<file path="config.mk">
export PLATFORM = asap7
export DESIGN_NAME = seq_div_32
export DESIGN_NICKNAME = d
export VERILOG_FILES = /design/src/rtl/seq_div_32_pkg.sv /design/src/rtl/seq_div_32_rc_add_sub.sv /design/src/rtl/seq_div_32.sv
export SDC_FILE = /design/constraint.sdc
export NUM_CORES = 1
export LEC_CHECK = 0
export BUFFER_PORTS_ARGS = -buffer_cell BUFx2_ASAP7_75t_R
export CAP_MARGIN = 20
export CORE_ASPECT_RATIO = 0.7
export CORE_MARGIN = 1.2
export CORE_UTILIZATION = 59
export CORNER = BC
export DETAILED_ROUTE_END_ITERATION = 8
export PLACE_DENSITY_LB_ADDON = 0.05
export SLEW_MARGIN = 20
export SYNTH_ARGS = -nofsm -noshare
export SYNTH_HDL_FRONTEND = slang
export SYNTH_SLANG_ARGS = --single-unit
</file>
<file path="constraint.sdc">
# times in ps, capacitances in fF
create_clock -name CLK -period 1340 [get_ports CLK]
set_clock_uncertainty 15 [all_clocks]
set_input_delay 134 -clock CLK [delete_from_list [all_inputs] [get_ports CLK]]
set_output_delay 134 -clock CLK [all_outputs]
set_load 1 [all_outputs]
</file>
<file path="src/rtl/seq_div_32_pkg.sv">
// Shared widths and state encoding for the sequential divider slice.
// Widths that the legacy shared header provided are defined here as constants.
package seq_div_32_pkg;

   localparam int unsigned DATA_INDEX_LIMIT = 31;
   localparam int unsigned DATA_WIDTH       = DATA_INDEX_LIMIT + 1;
   // One quotient bit is produced per RUN cycle, so the iteration count is the width.
   localparam int unsigned DIV_ITER_COUNT   = DATA_WIDTH;

   typedef enum logic [1:0] {
      IDLE = 2'd0,
      RUN  = 2'd1,
      FIN  = 2'd2
   } divStateT;

endpackage

</file>
<file path="src/rtl/seq_div_32_rc_add_sub.sv">
// Ripple-carry adder/subtractor: Y = A + B when SnA=0, Y = A - B when SnA=1.
// With SnA=1, CO=1 means no borrow occurred (A >= B).
module RC_ADD_SUB_32
   import seq_div_32_pkg::*;
#(
   parameter int unsigned WIDTH = DATA_WIDTH
) (
   output logic [WIDTH-1:0] Y,
   output logic             CO,
   input  logic [WIDTH-1:0] A,
   input  logic [WIDTH-1:0] B,
   input  logic             SnA
);

   logic [WIDTH-1:0] bOp;
   logic [WIDTH:0]   carry;

   always_comb begin
      bOp      = B ^ {WIDTH{SnA}};
      carry    = '0;
      carry[0] = SnA;
      Y        = '0;
      for (int unsigned i = 0; i < WIDTH; i++) begin
         Y[i]       = A[i] ^ bOp[i] ^ carry[i];
         carry[i+1] = (A[i] & bOp[i]) | (carry[i] & (A[i] ^ bOp[i]));
      end
      CO = carry[WIDTH];
   end

endmodule

</file>
<file path="src/rtl/seq_div_32.sv">
// Sequential restoring divider: one quotient bit per cycle, MSB first.
// Define SEQ_DIV_SIGNED_EN to add the SnU port and two's-complement division.
module seq_div_32
   import seq_div_32_pkg::*;
#(
   parameter int unsigned WIDTH = DATA_INDEX_LIMIT + 1
) (
   input  logic             CLK,
   input  logic             RST,
   input  logic             START,
`ifdef SEQ_DIV_SIGNED_EN
   input  logic             SnU,
`endif
   input  logic [WIDTH-1:0] DVD,
   input  logic [WIDTH-1:0] DVR,
   output logic [WIDTH-1:0] Q,
   output logic [WIDTH-1:0] R,
   output logic             BUSY,
   output logic             DONE,
   output logic             DIV0
);

   localparam int unsigned     CW       = (WIDTH > 1) ? $clog2(WIDTH) : 1;
   localparam logic [CW-1:0]   LAST_CNT = CW'(WIDTH - 1);

   divStateT         state, nextState;
   logic             accept, dvrZero, lastIter, co, notBorrow;
   logic [CW-1:0]    iterCnt;
   logic [WIDTH-1:0] dvdSh, remReg, dvrReg;
   logic [WIDTH-1:0] shifted, diff, nextRem, nextDvdSh;
   logic [WIDTH-1:0] dvdMag, dvrMag, qFinal, rFinal;

   // The bit shifted out of the partial remainder makes it exceed any divisor,
   // so it forces a successful subtract even when the narrow adder borrows.
   assign shifted   = {remReg[WIDTH-2:0], dvdSh[WIDTH-1]};
   assign notBorrow = co | remReg[WIDTH-1];
   assign nextRem   = notBorrow ? diff : shifted;
   assign nextDvdSh = {dvdSh[WIDTH-2:0], notBorrow};
   assign dvrZero   = (DVR == '0);
   assign lastIter  = (iterCnt == LAST_CNT);

   RC_ADD_SUB_32 #(.WIDTH(WIDTH)) uTrialSub (
      .Y   (diff),
      .CO  (co),
      .A   (shifted),
      .B   (dvrReg),
      .SnA (1'b1)
   );

`ifdef SEQ_DIV_SIGNED_EN
   logic dvdNeg, dvrNeg, qNegR, rNegR;

   assign dvdNeg = SnU & DVD[WIDTH-1];
   assign dvrNeg = SnU & DVR[WIDTH-1];
   assign dvdMag = dvdNeg ? -DVD : DVD;
   assign dvrMag = dvrNeg ? -DVR : DVR;
   assign qFinal = qNegR ? -nextDvdSh : nextDvdSh;
   assign rFinal = rNegR ? -nextRem : nextRem;

   always_ff @(posedge CLK or posedge RST) begin
      if (RST) begin
         qNegR <= 1'b0;
         rNegR <= 1'b0;
      end else if (accept) begin
         qNegR <= dvdNeg ^ dvrNeg;
         rNegR <= dvdNeg;
      end
   end
`else
   assign dvdMag = DVD;
   assign dvrMag = DVR;
   assign qFinal = nextDvdSh;
   assign rFinal = nextRem;
`endif

   always_ff @(posedge CLK or posedge RST) begin
      if (RST) state <= IDLE;
      else     state <= nextState;
   end

   always_comb begin
      nextState = state;
      accept    = 1'b0;
      BUSY      = 1'b0;
      DONE      = 1'b0;
      unique case (state)
         IDLE, FIN: begin
            DONE = (state == FIN);
            if (START) begin
               accept    = 1'b1;
               nextState = dvrZero ? FIN : RUN;
            end else begin
               nextState = IDLE;
            end
         end
         RUN: begin
            BUSY = 1'b1;
            if (lastIter) nextState = FIN;
         end
         default: nextState = IDLE;
      endcase
   end

   always_ff @(posedge CLK or posedge RST) begin
      if (RST) begin
         iterCnt <= '0;
         dvdSh   <= '0;
         remReg  <= '0;
         dvrReg  <= '0;
         Q       <= '0;
         R       <= '0;
         DIV0    <= 1'b0;
      end else if (accept) begin
         iterCnt <= '0;
         dvdSh   <= dvdMag;
         remReg  <= '0;
         dvrReg  <= dvrMag;
         DIV0    <= dvrZero;
         if (dvrZero) begin
            Q <= '1;
            R <= DVD;
         end
      end else if (state == RUN) begin
         iterCnt <= iterCnt + CW'(1);
         dvdSh   <= nextDvdSh;
         remReg  <= nextRem;
         if (lastIter) begin
            Q <= qFinal;
            R <= rFinal;
         end
      end
   end

endmodule

</file>
Word level (Yosys, flattened, before mapping)
Index checks and enable logic that the tools add are counted.
Storage, ports and cells
  word-level logic and storage cells: 204
  output and inout port bits: 67
  register bits: 168
Operators by class
  equality and inequality tests: 5
  mux-type cells: 23
  bitwise logic cells: 161
  $add $sub $neg: 1
  reductions and logical operators: 6
Operators by type and width (count)
  32-bit two-way mux: 13
  1-bit bitwise AND: 63
  1-bit XOR: 63
  1-bit OR: 33
  32-bit zero test: 1
  32-bit inverter: 1
  5-bit two-way mux: 2
  2-bit two-way mux: 3
  5-bit by 1-bit adder with 5-bit output (second input constant): 1
  5-bit equality test (second input constant): 1
  1-bit two-way mux: 4
  2-bit case mux with 2 select lines: 1
  2-bit nonzero test: 2
  3-bit AND reduction: 1
  2-bit by 1-bit equality test with 1-bit output (second input constant): 1
  2-bit equality test (second input constant): 1
  2-bit zero test: 1
  2-bit by 1-bit != test with 1-bit output (second input constant): 1
  2-bit != test (second input constant): 1
  2-bit OR reduction: 1
  1-bit inverter: 1

Logic depth before layout (Yosys ltp)
Gate-level depths: netlist of the first run.
  depth after elaboration: 70
  gate-level depth with buffers: 68

Modules after synthesis
From an unflattened synthesis of the first run, not the netlist that was laid out.
Unflattened totals
  cell total of the unflattened synthesis: 988
  area, all modules: 140.289 um^2
Modules (own cells, without submodules)
  seq_div_32: sequential area each 63.685 um^2, area an instance 125.578 um^2, cells each 860, times used 1
  RC_ADD_SUB_32: sequential area each 0.000 um^2, area an instance 14.711 um^2, cells each 128, times used 1

Least setup slack after synthesis of the first run
Ideal clock, no wire load.
  kind: register -> register
  start point: register dvdSh[31]
  end point: register R[10]
  setup slack: 270.0 ps
  cell stages (with the launch flop): 68
  library setup time: 15.3 ps
  arrival time: 1039.8 ps
  clock period less this slack: 1070.0 ps
  cell sequence: DFFASRHQNx1 > AND2x2 > FAx1 > INVx1 > FAx1 > INVx1 > FAx1 > INVx1 > FAx1 > INVx1 > FAx1 > INVx1 > FAx1 > INVx1 > FAx1 > INVx1 > FAx1 > INVx1 > [32 not listed] > FAx1 > INVx1 > FAx1 > INVx1 > FAx1 > INVx1 > FAx1 > INVx1 > FAx1 > INVx1 > FAx1 > INVx1 > MAJx2 > NAND2x1 > BUFx2 > NAND2x1 > AO222x2 > OAI21x1
On the way
  word-level cells in the longest chain between the ends: 69
  elaborated cells between the ends (all ways): 71
  classes of those cells: mux (4); bitwise (67)
Ends and longest elaborated chain
  start: declaration: line seq_div_32.sv:29  | logic [WIDTH-1:0] dvdSh, remReg, dvrReg;
  start signal: assignment: line seq_div_32.sv:115  | dvdSh <= dvdMag;
  start signal: assignment: line seq_div_32.sv:125  | dvdSh <= nextDvdSh;
  1-bit bitwise AND or 1-bit XOR (tied branches): line seq_div_32_rc_add_sub.sv:25  | carry[i+1] = (A[i] & bOp[i]) | (carry[i] & (A[i] ^ bOp[i]));
  1-bit OR (*): line seq_div_32_rc_add_sub.sv:25
  1-bit bitwise AND (*): line seq_div_32_rc_add_sub.sv:25
  1-bit OR (*): line seq_div_32_rc_add_sub.sv:25
  1-bit bitwise AND (*): line seq_div_32_rc_add_sub.sv:25
  1-bit OR (*): line seq_div_32_rc_add_sub.sv:25
  1-bit bitwise AND (*): line seq_div_32_rc_add_sub.sv:25
  1-bit OR (*): line seq_div_32_rc_add_sub.sv:25
  [53 not listed]
  1-bit OR: line seq_div_32_rc_add_sub.sv:25
  1-bit bitwise AND: line seq_div_32_rc_add_sub.sv:25
  1-bit OR: line seq_div_32_rc_add_sub.sv:25
  1-bit OR: line seq_div_32.sv:36  | assign notBorrow = co | remReg[WIDTH-1];
  32-bit two-way mux (*): line seq_div_32.sv:37  | assign nextRem = notBorrow ? diff : shifted;
  32-bit two-way mux (*): line seq_div_32.sv:127  | if (lastIter) begin
  32-bit two-way mux (*): line seq_div_32.sv:123  | end else if (state == RUN) begin
  32-bit two-way mux (*): line seq_div_32.sv:113  | end else if (accept) begin
  end signal: assignment: line seq_div_32.sv:129  | R <= rFinal;
  end: declaration: line seq_div_32.sv:17  | output logic [WIDTH-1:0] R,
Every way passes the cells marked *; elsewhere a longest branch is shown, timed or not. The select of a mux whose other input is x is not followed.
A chain may end at the register's enable or synchronous reset.

Worst setup path after layout of the first run
  start point: register dvrReg[0]
  end point: register R[14]
On the way
  word-level cells in the longest chain between the ends: 70
  elaborated cells between the ends (all ways): 72
  classes of those cells: mux (4); bitwise (68)
Ends and longest elaborated chain
  start: declaration: line seq_div_32.sv:29
  start signal: assignment: line seq_div_32.sv:117  | dvrReg <= dvrMag;
  32-bit inverter (no source line) (*)
  1-bit bitwise AND or 1-bit XOR (tied branches): line seq_div_32_rc_add_sub.sv:25
  1-bit OR (*): line seq_div_32_rc_add_sub.sv:25
  1-bit bitwise AND (*): line seq_div_32_rc_add_sub.sv:25
  1-bit OR (*): line seq_div_32_rc_add_sub.sv:25
  1-bit bitwise AND (*): line seq_div_32_rc_add_sub.sv:25
  1-bit OR (*): line seq_div_32_rc_add_sub.sv:25
  1-bit bitwise AND (*): line seq_div_32_rc_add_sub.sv:25
  [54 not listed]
  1-bit OR: line seq_div_32_rc_add_sub.sv:25
  1-bit bitwise AND: line seq_div_32_rc_add_sub.sv:25
  1-bit OR: line seq_div_32_rc_add_sub.sv:25
  1-bit OR: line seq_div_32.sv:36
  32-bit two-way mux (*): line seq_div_32.sv:37
  32-bit two-way mux (*): line seq_div_32.sv:127
  32-bit two-way mux (*): line seq_div_32.sv:123
  32-bit two-way mux (*): line seq_div_32.sv:113
Marks and branches as above.

==> out/qor.csv, run 1 <==
stage,metric,value,unit
run_status,status,finished clean,
floorplanning,dieArea,300,um^2
cells_and_area,nNetsFinal,1241,
worst_setup_path,worst_path_max_delay_cell,NAND2x2,
worst_setup_path,cp.required,1372,ps
min_path,hold_end,R[2]$_DFFE_PP0P_,
cells_and_area,multi_input_area,53.6,um^2
drt,drc,0,
sta,post-route-min-period,1187,ps
worst_setup_path,timing.rr.end,R[14]$_DFFE_PP0P_,
clock_network,cts_made_buffers,17,
global_routing,grt_pass1_wl,4290,um
drt,dr.pass1.iters,6,
drt,routed_wl,2680,um
sta,rsz0062_at_grt,no,
synthesis,netlist_area,131,um^2
placement,routabilityCongestion,0.576,
global_routing,gr-total-overflow,0,
clock_network,clkTransAtPathRegs,14,ps
worst_setup_path,end_kind,register,
cells_and_area,syn_to_final_growth,16.4,%
worst_setup_path,cpMostUsedCell,INVx1,
sta,worst_pin_slew,195,ps
clock_network,holdBufCountCts,0,
cells_and_area,fill_cells,1183,
power_and_ir_drop,peakVddDrop,0.00229,V
power_and_ir_drop,finalPower,0.00120,W
synthesis,syn_inst,876,
floorplanning,fp.dieH,14.9,um
power_and_ir_drop,leakage,73.9,nW
drt,drt_iter0_markers,360,
placement,io_buffers,133,
min_path,min_path_cells,1,
sta,slew_headroom,39.1,%
worst_setup_path,critPathLaunchType,register,
clock_network,clockBufferDepth,2,
sta,finalSetupViolations,0,
clock_network,cts_sinks,168,
clock_network,clk_latency,63,ps
power_and_ir_drop,p_per_area,7850,nW/um^2
global_routing,grt_pass1_vias,8053,
floorplanning,pin_count,134,
synthesis,synth_seq_area_share,48.7,%
synthesis,synthDistinctLibCells,32,
worst_setup_path,ff2ff_setup_slack,153,ps
clock_network,cts-root-buf,BUFx4,
drt,vias,9069,
worst_setup_path,crit_type,register to register,
clock_network,cts_setup_buffers,0,
floorplanning,core-area,215,um^2
synthesis,avgSynthCellArea,0.149,um^2
placement,dp_hpwl,1940,um
floorplanning,std_cell_rows,45,
drt,antenna_left,0,
floorplanning,chipWidth,20.2,um
worst_setup_path,cp_slowest_stage_delay,61,ps
sta,max_freq,843,MHz
cells_and_area,seqCellArea,63.7,um^2
clock_network,cts_tree,done,
clock_network,cts-resized-gates,0,
global_routing,grt_max_degree,141,
worst_setup_path,arrival,1218,ps
sta,drv_slew,0,
global_routing,grtUsageTotal,11.1,%
synthesis,yosys_warnings,1,
sta,post-route-period-util,88.5,%
sta,fin_tns_setup,0,ps
worst_setup_path,path_max_fanout,48,
drt,vias_per_cell,7.28,
min_path,min_from,R[2]$_DFFE_PP0P_,
sta,finalHoldViolations,0,
run,maxCapViolCount,0,
cells_and_area,drive_gt1_share,30.1,%
synthesis,ys_ff_latch,168,
clock_network,htree_levels,4,
floorplanning,start_util,60.8,%
min_path,hold_class,register to register,
worst_setup_path,reg2reg_from,dvrReg[0]$_DFFE_PP0P_,
cells_and_area,antenna_cells,0,
drt,detail_route.wl_per_cell,2.15,um
worst_setup_path,reg2regPathDepth,68,
-- power breakdown --
part / internal, W / leakage (nW) / switching (W)
Combinational: 0.000306 / 49.2 / 0.000311
Sequential: 0.000329 / 20.3 / 0.0000873
Clock: 0.0000853 / 4.45 / 0.0000772
Total: 0.000720 / 73.9 / 0.000475
-- layout by cell type (no fill, tap or decap), drive strengths merged, types with 2 or more instances in the layout --
master,instances
AND3,36
OAI22,30
INV,204
TIEHI,168
AO221,32
OR2,34
AO222,30
AO21,5
AOI21,32
XNOR2,2
FA,30
AO32,3
OA21,94
XOR2,2
OR5,4
OAI21,32
AND2,5
OR3,2
OR4,8
NAND2,36
BUF,162
NOR2,32
DFFASRHQN,168
-- state kept, by name, summed over array words and instances, names as in the netlist --
register,count
DIV0,1
R,32
remReg,32
dvdSh,32
dvrReg,32
state,2
Q,32
iterCnt,5
-- cell families after synthesis --
logic type	after synthesis	synth area share, %
XOR/XNOR	4	0.490
adder cells (fa/ha/maj)	31	4.78
other	1	0.0334
AND/OR/NAND/NOR	158	10.8
buffers and inverters	254	10.5
flip-flops	168	48.7
AO/OA/AOI/OAI	260	24.8
-- routing by layer --
metal  GRT usage, %  vias up  routed length (um)
M5             2.50        0                  72
M2             29.4     5007                1000
M1                -     3214                   -
M3             19.4      756                1200
M6                0        0                   0
M7                0        -                   0
M4             3.66       92                 408
-- cell type report --
| class | count | area share [%] |
|---|---|---|
| Clock inverter | 11 | 0.833 |
| Clock buffer | 20 | 2.53 |
| Tie cell | 168 | 4.83 |
| Sequential cell | 168 | 41.8 |
| Inverter | 194 | 5.63 |
| Tap cell | 90 | 1.72 |
| Timing Repair Buffer | 142 | 7.48 |
| Multi-Input combinational cell | 453 | 35.2 |
-- worst max-delay path by stage --
stage | start | end | slack [ps] | cells after the start
floorplan | dvdSh[31]$_DFFE_PP0P_ | R[10]$_DFFE_PP0P_ | 270 | 67
global placement | dvrReg[0]$_DFFE_PP0P_ | R[16]$_DFFE_PP0P_ | 173 | 68
detailed placement | dvrReg[0]$_DFFE_PP0P_ | R[16]$_DFFE_PP0P_ | 161 | 68
CTS | dvrReg[0]$_DFFE_PP0P_ | R[14]$_DFFE_PP0P_ | 151 | 68
global route | dvrReg[0]$_DFFE_PP0P_ | R[19]$_DFFE_PP0P_ | 81 | 68
finish | dvrReg[0]$_DFFE_PP0P_ | R[14]$_DFFE_PP0P_ | 153 | 68
-- worst max-delay path: cells and delay by family (launching register included) --
| kind | cells | cell delay (ps) |
|---|---|---|
| AND/OR/NAND/NOR | 3 | 93 |
| AO/OA/AOI/OAI | 2 | 39 |
| buffers and inverters | 32 | 429 |
| adder cells (fa/ha/maj) | 31 | 541 |
| flip-flops | 1 | 43 |
-- through the flow --
stage / cell area (um^2) / hold WS (ps) / setup slack [ps] / util, % / std cells
finish: 152 / 22.9 / 153 / 70.8 / 1246
global route: 152 / 23.6 / 81.1 / 70.8 / 1246
CTS: 152 / 23.2 / 151 / 70.6 / 1245
detailed placement: 147 / 23.0 / 161 / 68.2 / 1214
global placement: 146 / 22.9 / 173 / 67.9 / 1211
floorplan: 138 / 21.9 / 270 / - / 1043
-- cells in the mapped netlist --
master / instances / area share, %
AND2x2: 4 / 0.27
AND2x4: 1 / 0.11
AND3x1: 36 / 2.4
AND4x1: 1 / 0.078
AO21x1: 5 / 0.33
AO221x1: 32 / 3.6
AO222x2: 30 / 4.0
AO32x1: 3 / 0.27
AOI21x1: 32 / 2.9
BUFx12f: 3 / 0.60
BUFx2: 50 / 2.8
BUFx3: 4 / 0.27
BUFx4f: 3 / 0.27
DFFASRHQNx1: 168 / 49
FAx1: 30 / 4.7
INVx1: 193 / 6.5
INVx5: 1 / 0.078
MAJx2: 1 / 0.10
NAND2x1: 36 / 2.4
NOR2x1: 32 / 2.1
OA211x2: 1 / 0.089
OA21x2: 94 / 7.3
OA22x2: 1 / 0.11
OAI21x1: 32 / 2.9
OAI22x1: 30 / 3.3
OR2x2: 34 / 2.3
OR3x1: 2 / 0.13
OR4x1: 8 / 0.62
OR5x1: 4 / 0.36
TIEHIx1: 1 / 0.033
XNOR2x2: 2 / 0.25
XOR2x2: 2 / 0.25
Power figures use the tool's default switching activity.
==> inputs of run 2 (changes only) <==
--- a/config.mk
+++ b/config.mk
@@ -5,6 +5,7 @@
 export SDC_FILE = /design/constraint.sdc
 export NUM_CORES = 1
 export LEC_CHECK = 0
+export ABC_AREA = 1
 export BUFFER_PORTS_ARGS = -buffer_cell BUFx2_ASAP7_75t_R
 export CAP_MARGIN = 20
 export CORE_ASPECT_RATIO = 0.7
==> out/qor.csv, run 2 <==
stage,metric,value,unit,change
clock_network,htree_levels,4,,unchanged
drt,detail_route.wl_per_cell,2.01,um,-6.6%
worst_setup_path,end_kind,register,,
min_path,min_from,iterCnt[4]$_DFFE_PP0P_,,
cells_and_area,syn_to_final_growth,14.3,%,
synthesis,synth_commonest_cells,"INVx1, DFFASRHQNx1, NAND2x1, AOI21x1, AND3x1",,
cells_and_area,seqCellArea,63.7,um^2,unchanged
drt,drc,0,,unchanged
sta,post-route-period-util,84.6,%,-4.0 points
synthesis,synthDistinctLibCells,27,,-16%
sta,finalSetupViolations,0,,unchanged
min_path,hold_class,register to register,,
clock_network,clockBufferDepth,2,,unchanged
synthesis,synth_most_common_cell,INVx1,,
cells_and_area,nNetsFinal,1429,,+15%
run_status,status,finished clean,,
worst_setup_path,crit_type,register to register,,
floorplanning,pin_count,134,,unchanged
clock_network,cts_tree,done,,
clock_network,cts_sinks,168,,unchanged
worst_setup_path,reg2reg_from,dvdSh[31]$_DFFE_PP0P_,,
floorplanning,dieArea,328,um^2,+9.4%
worst_setup_path,path_max_fanout,22,,-54%
worst_setup_path,cp_slowest_stage_delay,47,ps,-14 ps
cells_and_area,final_cells,1438,,+15%
placement,place_inst,1408,,+16%
clock_network,clk_latency,66,ps,+3 ps
drt,vias_per_cell,6.99,,-4.0%
synthesis,synth_area_leaders,"DFFASRHQNx1, AOI21x1, NAND2x1, INVx1, FAx1",,
floorplanning,chipWidth,21.2,um,+4.7%
clock_network,clkTransAtPathRegs,13,ps,about the same
placement,place_area,161,um^2,+9.6%
clock_network,cts_setup_buffers,0,,unchanged
cells_and_area,multi_input_area,65.9,um^2,+23%
placement,routabilityCongestion,0.563,,-2.2%
sta,fin_tns_setup,0,ps,unchanged
floorplanning,fp.dieH,15.5,um,+4.5%
synthesis,avgSynthCellArea,0.135,um^2,-9.3%
global_routing,gr-total-overflow,0,,unchanged
synthesis,yosys_warnings,1,,unchanged
drt,wl_m2,1180,um,+17%
cells_and_area,fill_cells,1385,,+17%
synthesis,syn_inst,1072,,+22%
cells_and_area,final_cell_area,166,um^2,+9.0%
synthesis,netlist_area,145,um^2,+11%
worst_setup_path,arrival,1172,ps,-46 ps
synthesis,synth_seq_area_share,43.8,%,-4.8 points
global_routing,grtUsageTotal,10.7,%,-0.33 points
worst_setup_path,crit_start,dvdSh[31]$_DFFE_PP0P_,,
global_routing,grt_pass1_vias,8379,,+4.0%
synthesis,netlist.area_leader.share,43.8,%,-4.8 points
drt,antenna_left,0,,unchanged
synthesis,ys.flop_type,DFFASRHQNx1,,
sta,post-route-min-period,1134,ps,-52.9 ps
drt,wl_m4,366,um,-10%
synthesis,ys_ff_latch,168,,unchanged
clock_network,cts-root-buf,BUFx4,,
global_routing,grt_max_degree,99,,-30%
global_routing,grt_pass1_wl,4570,um,+6.7%
clock_network,cts-resized-gates,0,,unchanged
synthesis,synth_top_area_cell,DFFASRHQNx1,,
clock_network,holdBufCountCts,0,,unchanged
drt,dr_wl_m3,1260,um,+5.3%
sta,worst_pin_slew,239,ps,+44.1 ps
cells_and_area,antenna_cells,0,,unchanged
worst_setup_path,cp.required,1379,ps,+7 ps
power_and_ir_drop,leakage,76.5,nW,+3.6%
sta,finalHoldViolations,0,,unchanged
cells_and_area,final_util,68.5,%,-2.2 points
sta,rsz0062_at_grt,no,,
placement,dp_hpwl,2050,um,+5.7%
drt,vias,10000,,+11%
power_and_ir_drop,peakVddDrop,0.00300,V,+31%
cells_and_area,drive_gt1_share,16.4,%,-14 points
floorplanning,core-area,242,um^2,+13%
placement,io_buffers,133,,unchanged
cells_and_area,final_cell_mix,"INVx1, DFFASRHQNx1, TIEHIx1, NAND2x1, BUFx2",,
run,maxCapViolCount,0,,unchanged
floorplanning,start_util,60.0,%,-0.81 points
drt,drt_iter0_markers,335,,-6.9%
worst_setup_path,worst_path_max_delay_cell,AOI21x1,,
sta,max_freq,882,MHz,+4.7%
floorplanning,std_cell_rows,48,,+6.7%
worst_setup_path,ff2ff_setup_slack,206,ps,+53 ps
synthesis,async_reset_ff_share,100,%,unchanged
power_and_ir_drop,p_per_area,8790,nW/um^2,+12%
drt,routed_wl,2890,um,+7.8%
clock_network,cts_made_buffers,17,,unchanged
drt,dr.pass1.iters,4,,-2
sta,drv_slew,0,,unchanged
worst_setup_path,critPathLaunchType,register,,
sta,slew_headroom,25.3,%,-14 points
cells_and_area,final_common_cell,INVx1,,
-- run 2: cells by family after synthesis --
logic type | count (synthesis) | synth area share (%)
AND/OR/NAND/NOR | 307 | 20.3
buffers and inverters | 299 | 10.8
AO/OA/AOI/OAI | 264 | 20.5
flip-flops | 168 | 43.8
adder cells (fa/ha/maj) | 30 | 4.22
XOR/XNOR | 3 | 0.331
other | 1 | 0.0301
-- run 2: power by group --
part | switching [W] | internal (W) | leakage [nW]
Combinational | 0.000553 | 0.000358 | 52.6
Clock | 0.0000734 | 0.0000849 | 4.28
Sequential | 0.0000523 | 0.000338 | 19.7
-- run 2: worst paths after layout --
kind / cells past startpoint / to
setup / recovery: 67 / remReg[21]$_DFFE_PP0P_
hold / removal: 1 / iterCnt[4]$_DFFE_PP0P_
setup reg to reg: 67 / remReg[21]$_DFFE_PP0P_
hold reg to reg: 1 / iterCnt[4]$_DFFE_PP0P_
max in group asynchronous: 3 / remReg[19]$_DFFE_PP0P_
min in group asynchronous: 2 / Q[3]$_DFFE_PP0P_
-- run 2: layout make-up --
cell class                 count  share of cell area [%]
tap                           96                    1.69
tie                          168                    4.43
multi-input combinational    604                    39.7
sequential                   168                    38.4
clock inverter                10                   0.510
timing repair buffer         146                    6.97
inverter                     227                    6.04
clock buffer                  19                    2.31
-- run 2: critical path, delay by kind of cell (launching register included) --
kind,cells,cell delay [ps]
compound gates,3,72
fa+ha+maj,30,514
buf+inv,31,420
flops,1,44
simple gates,3,45
-- run 2: through the flow --
step / setup WS [ps] / hold slack, ps / total power, W
after floorplan: 300 / 23.3 / 0.00118
after global placement: 182 / 24.8 / 0.00129
after detailed placement: 214 / 24.9 / 0.00130
after CTS: 205 / 25.1 / 0.00146
after global routing: 146 / 27.6 / 0.00152
final: 206 / 25.3 / 0.00146
-- run 2: layer usage --
metal	global-route usage, %	part of all wire [%]
M2	29.6	41
M3	18.6	44
M4	2.78	13
M5	2.46	3.0
M6	0	0
M7	0	0
